File: src/rtl/sequential_divider_if.sv
// Request/result bundle for the sequential divider: operands and start from the
// requester, status and results back from the divider.
interface sequential_divider_if #(
  parameter int N = 4
);
  logic         start;
  logic [N-1:0] dividend;
  logic [N-1:0] divisor;
  logic         busy;
  logic         ready;
  logic [N-1:0] quotient;
  logic [N-1:0] remainder;
  logic         div_by_zero;

  modport master (
    output start,
    output dividend,
    output divisor,
    input  busy,
    input  ready,
    input  quotient,
    input  remainder,
    input  div_by_zero
  );

  modport slave (
    input  start,
    input  dividend,
    input  divisor,
    output busy,
    output ready,
    output quotient,
    output remainder,
    output div_by_zero
  );
endinterface

File: src/rtl/sequential_divider.sv
// Unsigned restoring divider: one quotient bit per clock, N iterations per
// operation, results held until the next completion.
module sequential_divider #(
  parameter int N = 4
) (
  input  logic               clk,
  input  logic               rst,
  sequential_divider_if.slave bus
);
  localparam int CW = $clog2(N + 1);

  typedef enum logic [1:0] {
    IDLE = 2'd0,
    BUSY = 2'd1,
    DONE = 2'd2
  } state_t;

  state_t        state_q, state_d;
  logic [N-1:0]  divisor_q, divisor_d;
  logic [N-1:0]  work_q, work_d;
  logic [N:0]    prem_q, prem_d;
  logic [CW-1:0] cnt_q, cnt_d;
  logic          busy_q, busy_d;
  logic          ready_q, ready_d;
  logic [N-1:0]  quotient_q, quotient_d;
  logic [N-1:0]  remainder_q, remainder_d;
  logic          dbz_q, dbz_d;

  logic [N+1:0]  step_wide;
  logic          step_ge;
  logic [N:0]    step_rem;
  logic [N-1:0]  step_quo;

  // One restoring step; the extra headroom bit keeps the compare and the
  // subtraction exact for every operand value.
  always_comb begin
    step_wide = {prem_q, work_q[N-1]};
    step_ge   = (step_wide >= {2'b00, divisor_q});
    step_rem  = step_ge ? (N+1)'(step_wide - {2'b00, divisor_q}) : step_wide[N:0];
    step_quo  = {work_q[N-2:0], step_ge};
  end

  always_comb begin
    state_d     = state_q;
    divisor_d   = divisor_q;
    work_d      = work_q;
    prem_d      = prem_q;
    cnt_d       = cnt_q;
    busy_d      = 1'b0;
    ready_d     = 1'b0;
    quotient_d  = quotient_q;
    remainder_d = remainder_q;
    dbz_d       = dbz_q;

    case (state_q)
      IDLE: begin
        if (bus.start) begin
          state_d   = BUSY;
          divisor_d = bus.divisor;
          work_d    = bus.dividend;
          prem_d    = '0;
          cnt_d     = '0;
          busy_d    = 1'b1;
        end
      end
      BUSY: begin
        prem_d = step_rem;
        work_d = step_quo;
        cnt_d  = cnt_q + CW'(1);
        if (cnt_q == CW'(N - 1)) begin
          state_d     = DONE;
          ready_d     = 1'b1;
          quotient_d  = step_quo;
          remainder_d = step_rem[N-1:0];
          dbz_d       = (divisor_q == '0);
        end else begin
          busy_d = 1'b1;
        end
      end
      DONE: begin
        state_d = IDLE;
      end
      default: begin
        state_d = IDLE;
      end
    endcase
  end

  always_ff @(posedge clk or posedge rst) begin
    if (rst) begin
      state_q     <= IDLE;
      divisor_q   <= '0;
      work_q      <= '0;
      prem_q      <= '0;
      cnt_q       <= '0;
      busy_q      <= 1'b0;
      ready_q     <= 1'b0;
      quotient_q  <= '0;
      remainder_q <= '0;
      dbz_q       <= 1'b0;
    end else begin
      state_q     <= state_d;
      divisor_q   <= divisor_d;
      work_q      <= work_d;
      prem_q      <= prem_d;
      cnt_q       <= cnt_d;
      busy_q      <= busy_d;
      ready_q     <= ready_d;
      quotient_q  <= quotient_d;
      remainder_q <= remainder_d;
      dbz_q       <= dbz_d;
    end
  end

  assign bus.busy        = busy_q;
  assign bus.ready       = ready_q;
  assign bus.quotient    = quotient_q;
  assign bus.remainder   = remainder_q;
  assign bus.div_by_zero = dbz_q;
endmodule

File: src/flat_wrapper.sv
// flat-port wrapper written by rule: the top's interface ports become plain ports
module sequential_divider_flat 
#(
  parameter int N = 4
)
  (clk, rst, bus_start, bus_dividend, bus_divisor, bus_busy, bus_ready, bus_quotient, bus_remainder, bus_div_by_zero);
  sequential_divider_if #(.N(N)) bus_i ();
  input  logic clk;
  input  logic rst;
  input wire logic [$bits(bus_i.start)-1:0] bus_start;
  input wire logic [$bits(bus_i.dividend)-1:0] bus_dividend;
  input wire logic [$bits(bus_i.divisor)-1:0] bus_divisor;
  output wire logic [$bits(bus_i.busy)-1:0] bus_busy;
  output wire logic [$bits(bus_i.ready)-1:0] bus_ready;
  output wire logic [$bits(bus_i.quotient)-1:0] bus_quotient;
  output wire logic [$bits(bus_i.remainder)-1:0] bus_remainder;
  output wire logic [$bits(bus_i.div_by_zero)-1:0] bus_div_by_zero;
  assign bus_i.start = bus_start;
  assign bus_i.dividend = bus_dividend;
  assign bus_i.divisor = bus_divisor;
  assign bus_busy = bus_i.busy;
  assign bus_ready = bus_i.ready;
  assign bus_quotient = bus_i.quotient;
  assign bus_remainder = bus_i.remainder;
  assign bus_div_by_zero = bus_i.div_by_zero;
  sequential_divider #(.N(N)) u_core (.clk(clk), .rst(rst), .bus(bus_i));
endmodule
File: config.mk
export PLATFORM = asap7
export DESIGN_NAME = sequential_divider_flat
export DESIGN_NICKNAME = d
export VERILOG_FILES = /design/src/rtl/sequential_divider_if.sv /design/src/rtl/sequential_divider.sv /design/src/flat_wrapper.sv
export SDC_FILE = /design/constraint.sdc
export NUM_CORES = 1
export LEC_CHECK = 0
export BUFFER_PORTS_ARGS = -buffer_cell BUFx2_ASAP7_75t_R
export CORE_ASPECT_RATIO = 0.8
export CORE_MARGIN = 1.2
export CORE_UTILIZATION = 58
export CORNER = BC
export CTS_CLUSTER_SIZE = 25
export DETAILED_ROUTE_END_ITERATION = 8
export GPL_ROUTABILITY_DRIVEN = 0
export HOLD_SLACK_MARGIN = 3.0
export PLACE_DENSITY = 0.83
export SLEW_MARGIN = 20
export SYNTH_ARGS = -nofsm -noshare
export SYNTH_HDL_FRONTEND = slang
export SYNTH_SLANG_ARGS = --single-unit
export TNS_END_PERCENT = 5
File: constraint.sdc
# times in ps, capacitances in fF
create_clock -name clk -period 280 [get_ports clk]
set_input_delay 28 -clock clk [delete_from_list [all_inputs] [get_ports clk]]
set_output_delay 28 -clock clk [all_outputs]
set_load 1 [all_outputs]
Word-level counts from Yosys, hierarchy flattened
Index checks and enable logic that the tools add are counted.
W data, S select, Z words.
- register bits: 29
- input port bits: 11
- output and inout bits: 11
- logic and storage cells: 39
- $add $sub $neg: 2
- magnitude comparators: 1
- eq/ne operators: 4
- muxes and demuxes: 15
- reductions and logical operators: 7
- operator list (cell ; count):
    $mux W5 ; 2
    $pmux W5 S2 ; 1
    $pmux W4 S2 ; 1
    $reduce_and A2 Y1 ; 4
    $ge A6 B4 Y1 ; 1
    $pmux W3 S2 ; 1
    $sub A5 B4 Y5 ; 1
    $logic_not A4 Y1 ; 1
    $mux W1 ; 4
    $mux W2 ; 2
    $mux W4 ; 1
    $pmux W2 S2 ; 1
    $add A3 B1 Y3 const B ; 1
    $eq A3 B2 Y1 const B ; 1
    $mux W3 ; 1
    $eq A2 B1 Y1 const B ; 1
    $logic_not A2 Y1 ; 1
    $ne A2 B1 Y1 const B ; 1
    $ne A2 B2 Y1 const B ; 1
    $pmux W1 S2 ; 1
    $reduce_bool A2 Y1 ; 1

Longest topological paths before layout
Gate-level depths: netlist of the first run.
- word-level depth: 3
- gate-level depth with buffers: 8

Worst setup path before layout of the first run
OpenSTA, ideal clock, no wires.
- path type: register -> register
- from: register u_core.state_q[0]
- to: register u_core.dbz_q, in the netlist u_core.bus.div_by_zero
- setup time: 14.6 ps
- arrival: 191.3 ps
- required time: 265.4 ps
- path slack: 74.1 ps
- cell stages (with the launch flop): 8
- path buffers: 0
- cell sequence: DFFASRHQNx1 INVx2 NAND2x2 OR2x2 OR3x2 INVx3 AND5x1 AO21x2
- longest elaborated chain between the ends: 2
- ends and longest elaborated chain (element ; line ; text):
    start: declaration ; sequential_divider.sv:18 ; state_t state_q, state_d;
    start signal: assignment ; sequential_divider.sv:102 ; state_q <= state_d;
    $eq A2 B1 Y1 ; sequential_divider.sv:55 ; case (state_q)
    $reduce_and A2 Y1 (no line) ; - ;
    end signal: assignment ; sequential_divider.sv:111 ; dbz_q <= dbz_d;
    end: declaration ; sequential_divider.sv:27 ; logic dbz_q, dbz_d;
Every way passes these cells.
A chain may end at the register's enable or synchronous reset.

Final worst setup path of the first run
Same ends and word-level chain as after synthesis.

==> results.yml, run 1 <==
min_path:
  hp-class: "input pin to register"
  hold_depth: 2
  hold_start: "bus_dividend[0]"
  whs_endpoint: "u_core.work_q[0]$_DFFE_PP0P_"
setup_path:
  reg2reg_depth: 7
  end_kind: "register"
  path_cells: "INVx2 > NAND2x2 > OR2x2 > OR3x2 > INVx3 > AND5x1 > AO21x2"
  r2r-start: "u_core.state_q[0]$_DFFE_PP0P_"
  crit_fanout: 17
  arrival_ps: 255
  timing.rr.end: "u_core.bus.div_by_zero$_DFFE_PP0P_"
  crit_type: "register to register"
  path_depth: 7
  start_kind: "register"
  crit_family: "simple AND/OR/NAND/NOR gates"
  worstPathRequired_ps: 304
  crit_path_top_delay_cell: "DFFASRHQNx1"
  cp-startpoint: "u_core.state_q[0]$_DFFE_PP0P_"
  r2r_slack_ps: 49
  critPathMaxStageDelay_ps: 58
  cp_num_buf_inv: 2
die:
  io_pins: 22
  std_cell_rows: 20
  core_um2: 37.6
  die_y_um: 8.04
  die_area_um2: 76.0
  die_x_um: 9.45
  initial_core_util_pct: 61.4
cells_and_area:
  nFillCells: 189
  finish.instance_area_um2: 27.8
  final_nets: 219
  syn_to_final_growth_pct: 20.7
  antennaDiodeCount: 0
  layout-drive-gt1-share_pct: 37.5
detailed_routing:
  firstDrtPassIters: 4
  wl_um: 398
  drtIter0Drc: 42
  num_vias: 1546
  antenna_left: 0
  routed_via_density: 6.23
  wl_per_cell_um: 1.60
  drc: 0
clocking:
  clockBufferDepth: 2
  postCtsHoldBufs: 0
  cts_made_buffers: 5
  post-cts-setup-buffers: 0
  cts_tree: "built"
  htree_num_levels: 2
  cts_resized: 0
  path_clk_slew_ps: 20
  clock_tree.root_cell: "BUFx2"
  clock_latency_ps: 36
  cts.sinks: 29
placed_design:
  preCtsSetupSlack_ps: 54.0
  io_buffers: 21
  placed_cell_area_um2: 26.6
  dp_hpwl_um: 309
yosys:
  seq_area_frac_synth_pct: 47.6
  synth_cells: 151
  synth-seq-cells: 29
  synth_warnings: 1
  syn_area_per_cell_um2: 0.153
  async_reset_ff_share_pct: 100
  synth.distinct_cells: 36
  synth_top_flop_cell: "DFFASRHQNx1"
  netlist_area_um2: 23.1
global_route:
  grt_pass1_wl_um: 663
  grt_start_max_net_pins: 30
  grtUsageTotal_pct: 6.79
  overflow: 0
  grt_pass1_vias: 1458
sta:
  setup_tns_ps: 0
  finalMaxSlewViolations: 0
  tightest_slew_ps: 174
  setup_viol: 0
  fin_worst_skew_ps: 2.61
  setup_slack_ps: 49.4
  hold_viol: 0
  grt_setup_unrepaired: "no"
  whs_ps: 7.73
  post-route-period-util_pct: 82.4
  finalCriticalPeriod_ps: 231
  slew_headroom_pct: 45.5
  max_freq_mhz: 4340
job:
  maxCapViolations: 0
pwr:
  p_per_area_mw_per_mm2: 37800
  vdd_drop_max_mv: 8.86
  p_leak_nw: 12.7
status:
  status: "completed"
[where the power goes]
group          internal [W]  leakage [nW]  switching (W)  total [W]
logic              0.000293          8.53       0.000271   0.000564
clock network     0.0000797         0.750      0.0000527   0.000132
registers          0.000270          3.39      0.0000853   0.000356
[metal layers]
layer / GRT usage [%] / wire length [um] / up-vias
M1: - / - / 596
M2: 15.9 / 152 / 836
M3: 12.2 / 186 / 102
M4: 2.97 / 47 / 12
M5: 2.53 / 11 / 0
M6: 0 / 0 / 0
M7: 0 / 0 / -
[synth_stat cells, drive strengths merged (5+ instances only)]
cell type / number / share of area [%]
NOR2: 8 / 3.0
AND2: 5 / 1.9
OR2: 6 / 2.3
DFFASRHQN: 29 / 48
AO31: 5 / 5.1
AO32: 5 / 2.5
INV: 28 / 5.6
AO21: 8 / 3.1
NAND2: 9 / 3.7
OA21: 11 / 4.9
[worst max-delay path by stage]
| stage | end |
|---|---|
| floorplan | u_core.bus.div_by_zero$_DFFE_PP0P_ |
| finish | u_core.bus.div_by_zero$_DFFE_PP0P_ |
| global route | u_core.bus.div_by_zero$_DFFE_PP0P_ |
| CTS | u_core.bus.div_by_zero$_DFFE_PP0P_ |
| detailed placement | u_core.bus.div_by_zero$_DFFE_PP0P_ |
| global placement | u_core.bus.div_by_zero$_DFFE_PP0P_ |
[layout by cell type, fill, tap and decap left out, types with 3 or more instances in the layout]
master and count:
INVx1 25, AO32x1 5, OR2x2 6, NAND2x1 8, NOR2x1 8, AO31x2 5, OA211x2 4, AND2x2 5
OAI21x1 4, TIEHIx1 29, OAI22x1 3, OA21x2 11, DFFASRHQNx1 29, BUFx2 30, AO21x1 7
[final cells by class]
cell class | instances | area, um2 | area share, %
Inverter | 28 | 1.28 | 4.61
Timing Repair Buffer | 25 | 1.82 | 6.54
Clock buffer | 8 | 0.948 | 3.40
Sequential cell | 29 | 11.0 | 39.5
Tie cell | 29 | 1.27 | 4.55
Tap cell | 40 | 1.17 | 4.19
Multi-Input combinational cell | 89 | 10.4 | 37.2
[cells by family after synthesis]
logic type	Yosys count	synth area share (%)
compound gates	48	27.3
xor+xnor	3	2.08
fa+ha+maj	1	0.884
buf+inv	32	7.26
flops	29	47.6
other cells	1	0.190
simple gates	37	14.7
[stage by stage]
stage | total power [W] | utilization [%] | instances
floorplan | 0.000849 | - | 179
finish | 0.00105 | 74.0 | 248
global placement | 0.000910 | 70.7 | 236
detailed placement | 0.000922 | 70.7 | 236
CTS | 0.00105 | 73.3 | 244
global route | 0.00109 | 74.0 | 248
[registers in the layout, summed over array words and instances (netlist names)]
signal                  count
u_core.bus.busy             1
u_core.bus.ready            1
u_core.prem_q               5
u_core.state_q              2
u_core.cnt_q                3
u_core.work_q               4
u_core.divisor_q            4
u_core.bus.div_by_zero      1
u_core.bus.remainder        4
u_core.bus.quotient         4
Power figures use the tool's default switching activity.
==> run 2: changes to the inputs <==
- CORE_UTILIZATION: 58 -> 52
- PLACE_DENSITY: 0.83 -> 0.79
- clock period: 280 -> 210 ps (I/O delays scaled with it)
==> run 2 against run 1 <==
Net effect:
- combinational power is 49% higher
- first-iteration DRC count decreased by 12%
- wire length increased by 4.3%
- non-clock buffer count grew 14
- sequential share of layout area shrank 1.3 points
==> results.yml, run 2 (synthesis results as in run 1) <==
cells_and_area:
  finish.instance_area_um2: 28.8
  layout-drive-gt1-share_pct: 41.2
  final_cell_mix: "BUFx2 (33), DFFASRHQNx1 (29), TIEHIx1 (29)"
  regMostFlops: "u_core.prem_q"
  largest_reg_flops: 5
  final_nets: 233
  nFillCells: 222
  syn_to_final_growth_pct: 24.6
  fin_util_pct: 68.6
  antennaDiodeCount: 0
  final_common_cell: "BUFx2"
setup_path:
  cp-startpoint: "u_core.divisor_q[1]$_DFFE_PP0P_"
  reg2reg_depth: 6
  worstSetupEndpoint: "u_core.prem_q[3]$_DFFE_PP0P_"
  start_kind: "register"
  crit_fanout: 5
  crit_type: "register to register"
  arrival_ps: 238
  end_kind: "register"
  timing.rr.end: "u_core.prem_q[3]$_DFFE_PP0P_"
  r2r-start: "u_core.divisor_q[1]$_DFFE_PP0P_"
  r2r_slack_ps: 5
  worstPathRequired_ps: 243
pwr:
  seqPwrFrac_pct: 31.7
  cell_internal_pwr_w: 0.000859
  p_leak_nw: 13.3
  clkPwrFrac_pct: 9.0
  p_comb_share_pct: 59.4
  vdd_drop_max_mv: 13.9
  p_total_w: 0.00142
  p_per_area_mw_per_mm2: 49300
  netSwitchingFraction_pct: 39.4
  switchingPower_w: 0.000558
sta:
  setup_slack_ps: 4.80
  finalMaxSlewViolations: 0
  tightest_slew_ps: 85.1
  fin_worst_skew_ps: 2.68
  slew_headroom_pct: 73.4
  whs_ps: 8.83
  hold_viol: 0
  finalCriticalPeriod_ps: 205
  setup_viol: 0
  max_freq_mhz: 4870
  post-route-period-util_pct: 97.7
placed_design:
  io_buffers: 21
  dp_hpwl_um: 329
  placed_cell_area_um2: 27.6
  preCtsSetupSlack_ps: 6.75
detailed_routing:
  drc: 0
  drtIter0Drc: 37
  firstDrtPassIters: 2
  antenna_left: 0
  wl_per_cell_um: 1.58
  num_vias: 1646
  wl_um: 415
  routed_via_density: 6.26
clocking:
  cts.sinks: 29
  clock_tree.root_cell: "BUFx2"
  cts_made_buffers: 5
  clock_latency_ps: 36
  path_clk_slew_ps: 19
  clockBufferDepth: 2
  cts_tree: "built"
  cts_resized: 0
  htree_num_levels: 2
global_route:
  grtUsageTotal_pct: 6.54
  overflow: 0
  grt_pass1_vias: 1516
  grt_start_max_net_pins: 17
  grt_pass1_wl_um: 686
die:
  die_y_um: 8.36
  io_pins: 22
  std_cell_rows: 21
  die_x_um: 9.85
  initial_core_util_pct: 55.0
  die_area_um2: 82.3
  core_um2: 41.9
min_path:
  hp-class: "input pin to register"
job:
  maxCapViolations: 0
status:
  status: "completed"
==> run 2: per-layer routing <==
layer | GRT usage (%) | vias up | wire length [um]
M7 | 0 | - | 0
M6 | 0 | 0 | 0
M5 | 1.48 | 0 | 13
M3 | 13.0 | 119 | 195
M4 | 2.97 | 12 | 39
M1 | - | 623 | -
M2 | 14.5 | 892 | 166
==> run 2: cell type report <==
class / count / area [um2] / area share (%)
Tie cell: 29 / 1.27 / 4.41
Multi-Input combinational cell: 89 / 10.4 / 36.0
Sequential cell: 29 / 11.0 / 38.2
Timing Repair Buffer: 39 / 3.02 / 10.5
Inverter: 28 / 1.28 / 4.46
Tap cell: 42 / 1.22 / 4.26
Clock buffer: 7 / 0.612 / 2.13
==> run 2: metrics by stage <==
| step | TNS [ps] | std cells |
|---|---|---|
| 2_1_floorplan | 0 | 179 |
| 3_3_place_gp | 0 | 249 |
| 3_5_place_dp | 0 | 249 |
| 4_1_cts | 0 | 262 |
| 5_1_grt | -0.0782 | 263 |
| 6_report | 0 | 263 |
==> run 2: power groups by stage <==
stage               combinational [W]  clock (W)  sequential (W)
CTS                          0.000830   0.000128        0.000449
global placement             0.000811          0        0.000452
floorplan                    0.000682          0        0.000449
finish                       0.000841   0.000127        0.000449
detailed placement           0.000825          0        0.000455
global route                 0.000877   0.000137        0.000455
==> run 2: worst min-delay path by stage <==
stage | cells after the start | to | slack [ps] | start
floorplan | 1 | u_core.divisor_q[2]$_DFFE_PP0P_ | 26 | bus_divisor[2]
CTS | 3 | u_core.divisor_q[3]$_DFFE_PP0P_ | 9 | bus_divisor[3]
finish | 3 | u_core.divisor_q[3]$_DFFE_PP0P_ | 9 | bus_divisor[3]
detailed placement | 2 | u_core.divisor_q[3]$_DFFE_PP0P_ | 38 | bus_divisor[3]
global placement | 2 | u_core.divisor_q[0]$_DFFE_PP0P_ | 37 | bus_divisor[0]
global route | 3 | u_core.divisor_q[2]$_DFFE_PP0P_ | 7 | bus_divisor[2]
==> run 2: worst max-delay path: stages, from the launching register on <==
cell,delay [ps]
DFFASRHQNx1,50
INVx1,20
FAx1,29
AOI21x1,21
OA21x2,26
OR4x1,31
AO32x1,25
==> run 2: what timing repair did <==
action	in CTS	in global routing
hold buffers	6	0
setup endpoints to repair	0	1
setup buffers	0	1
endpoints found under the hold margin	18	0
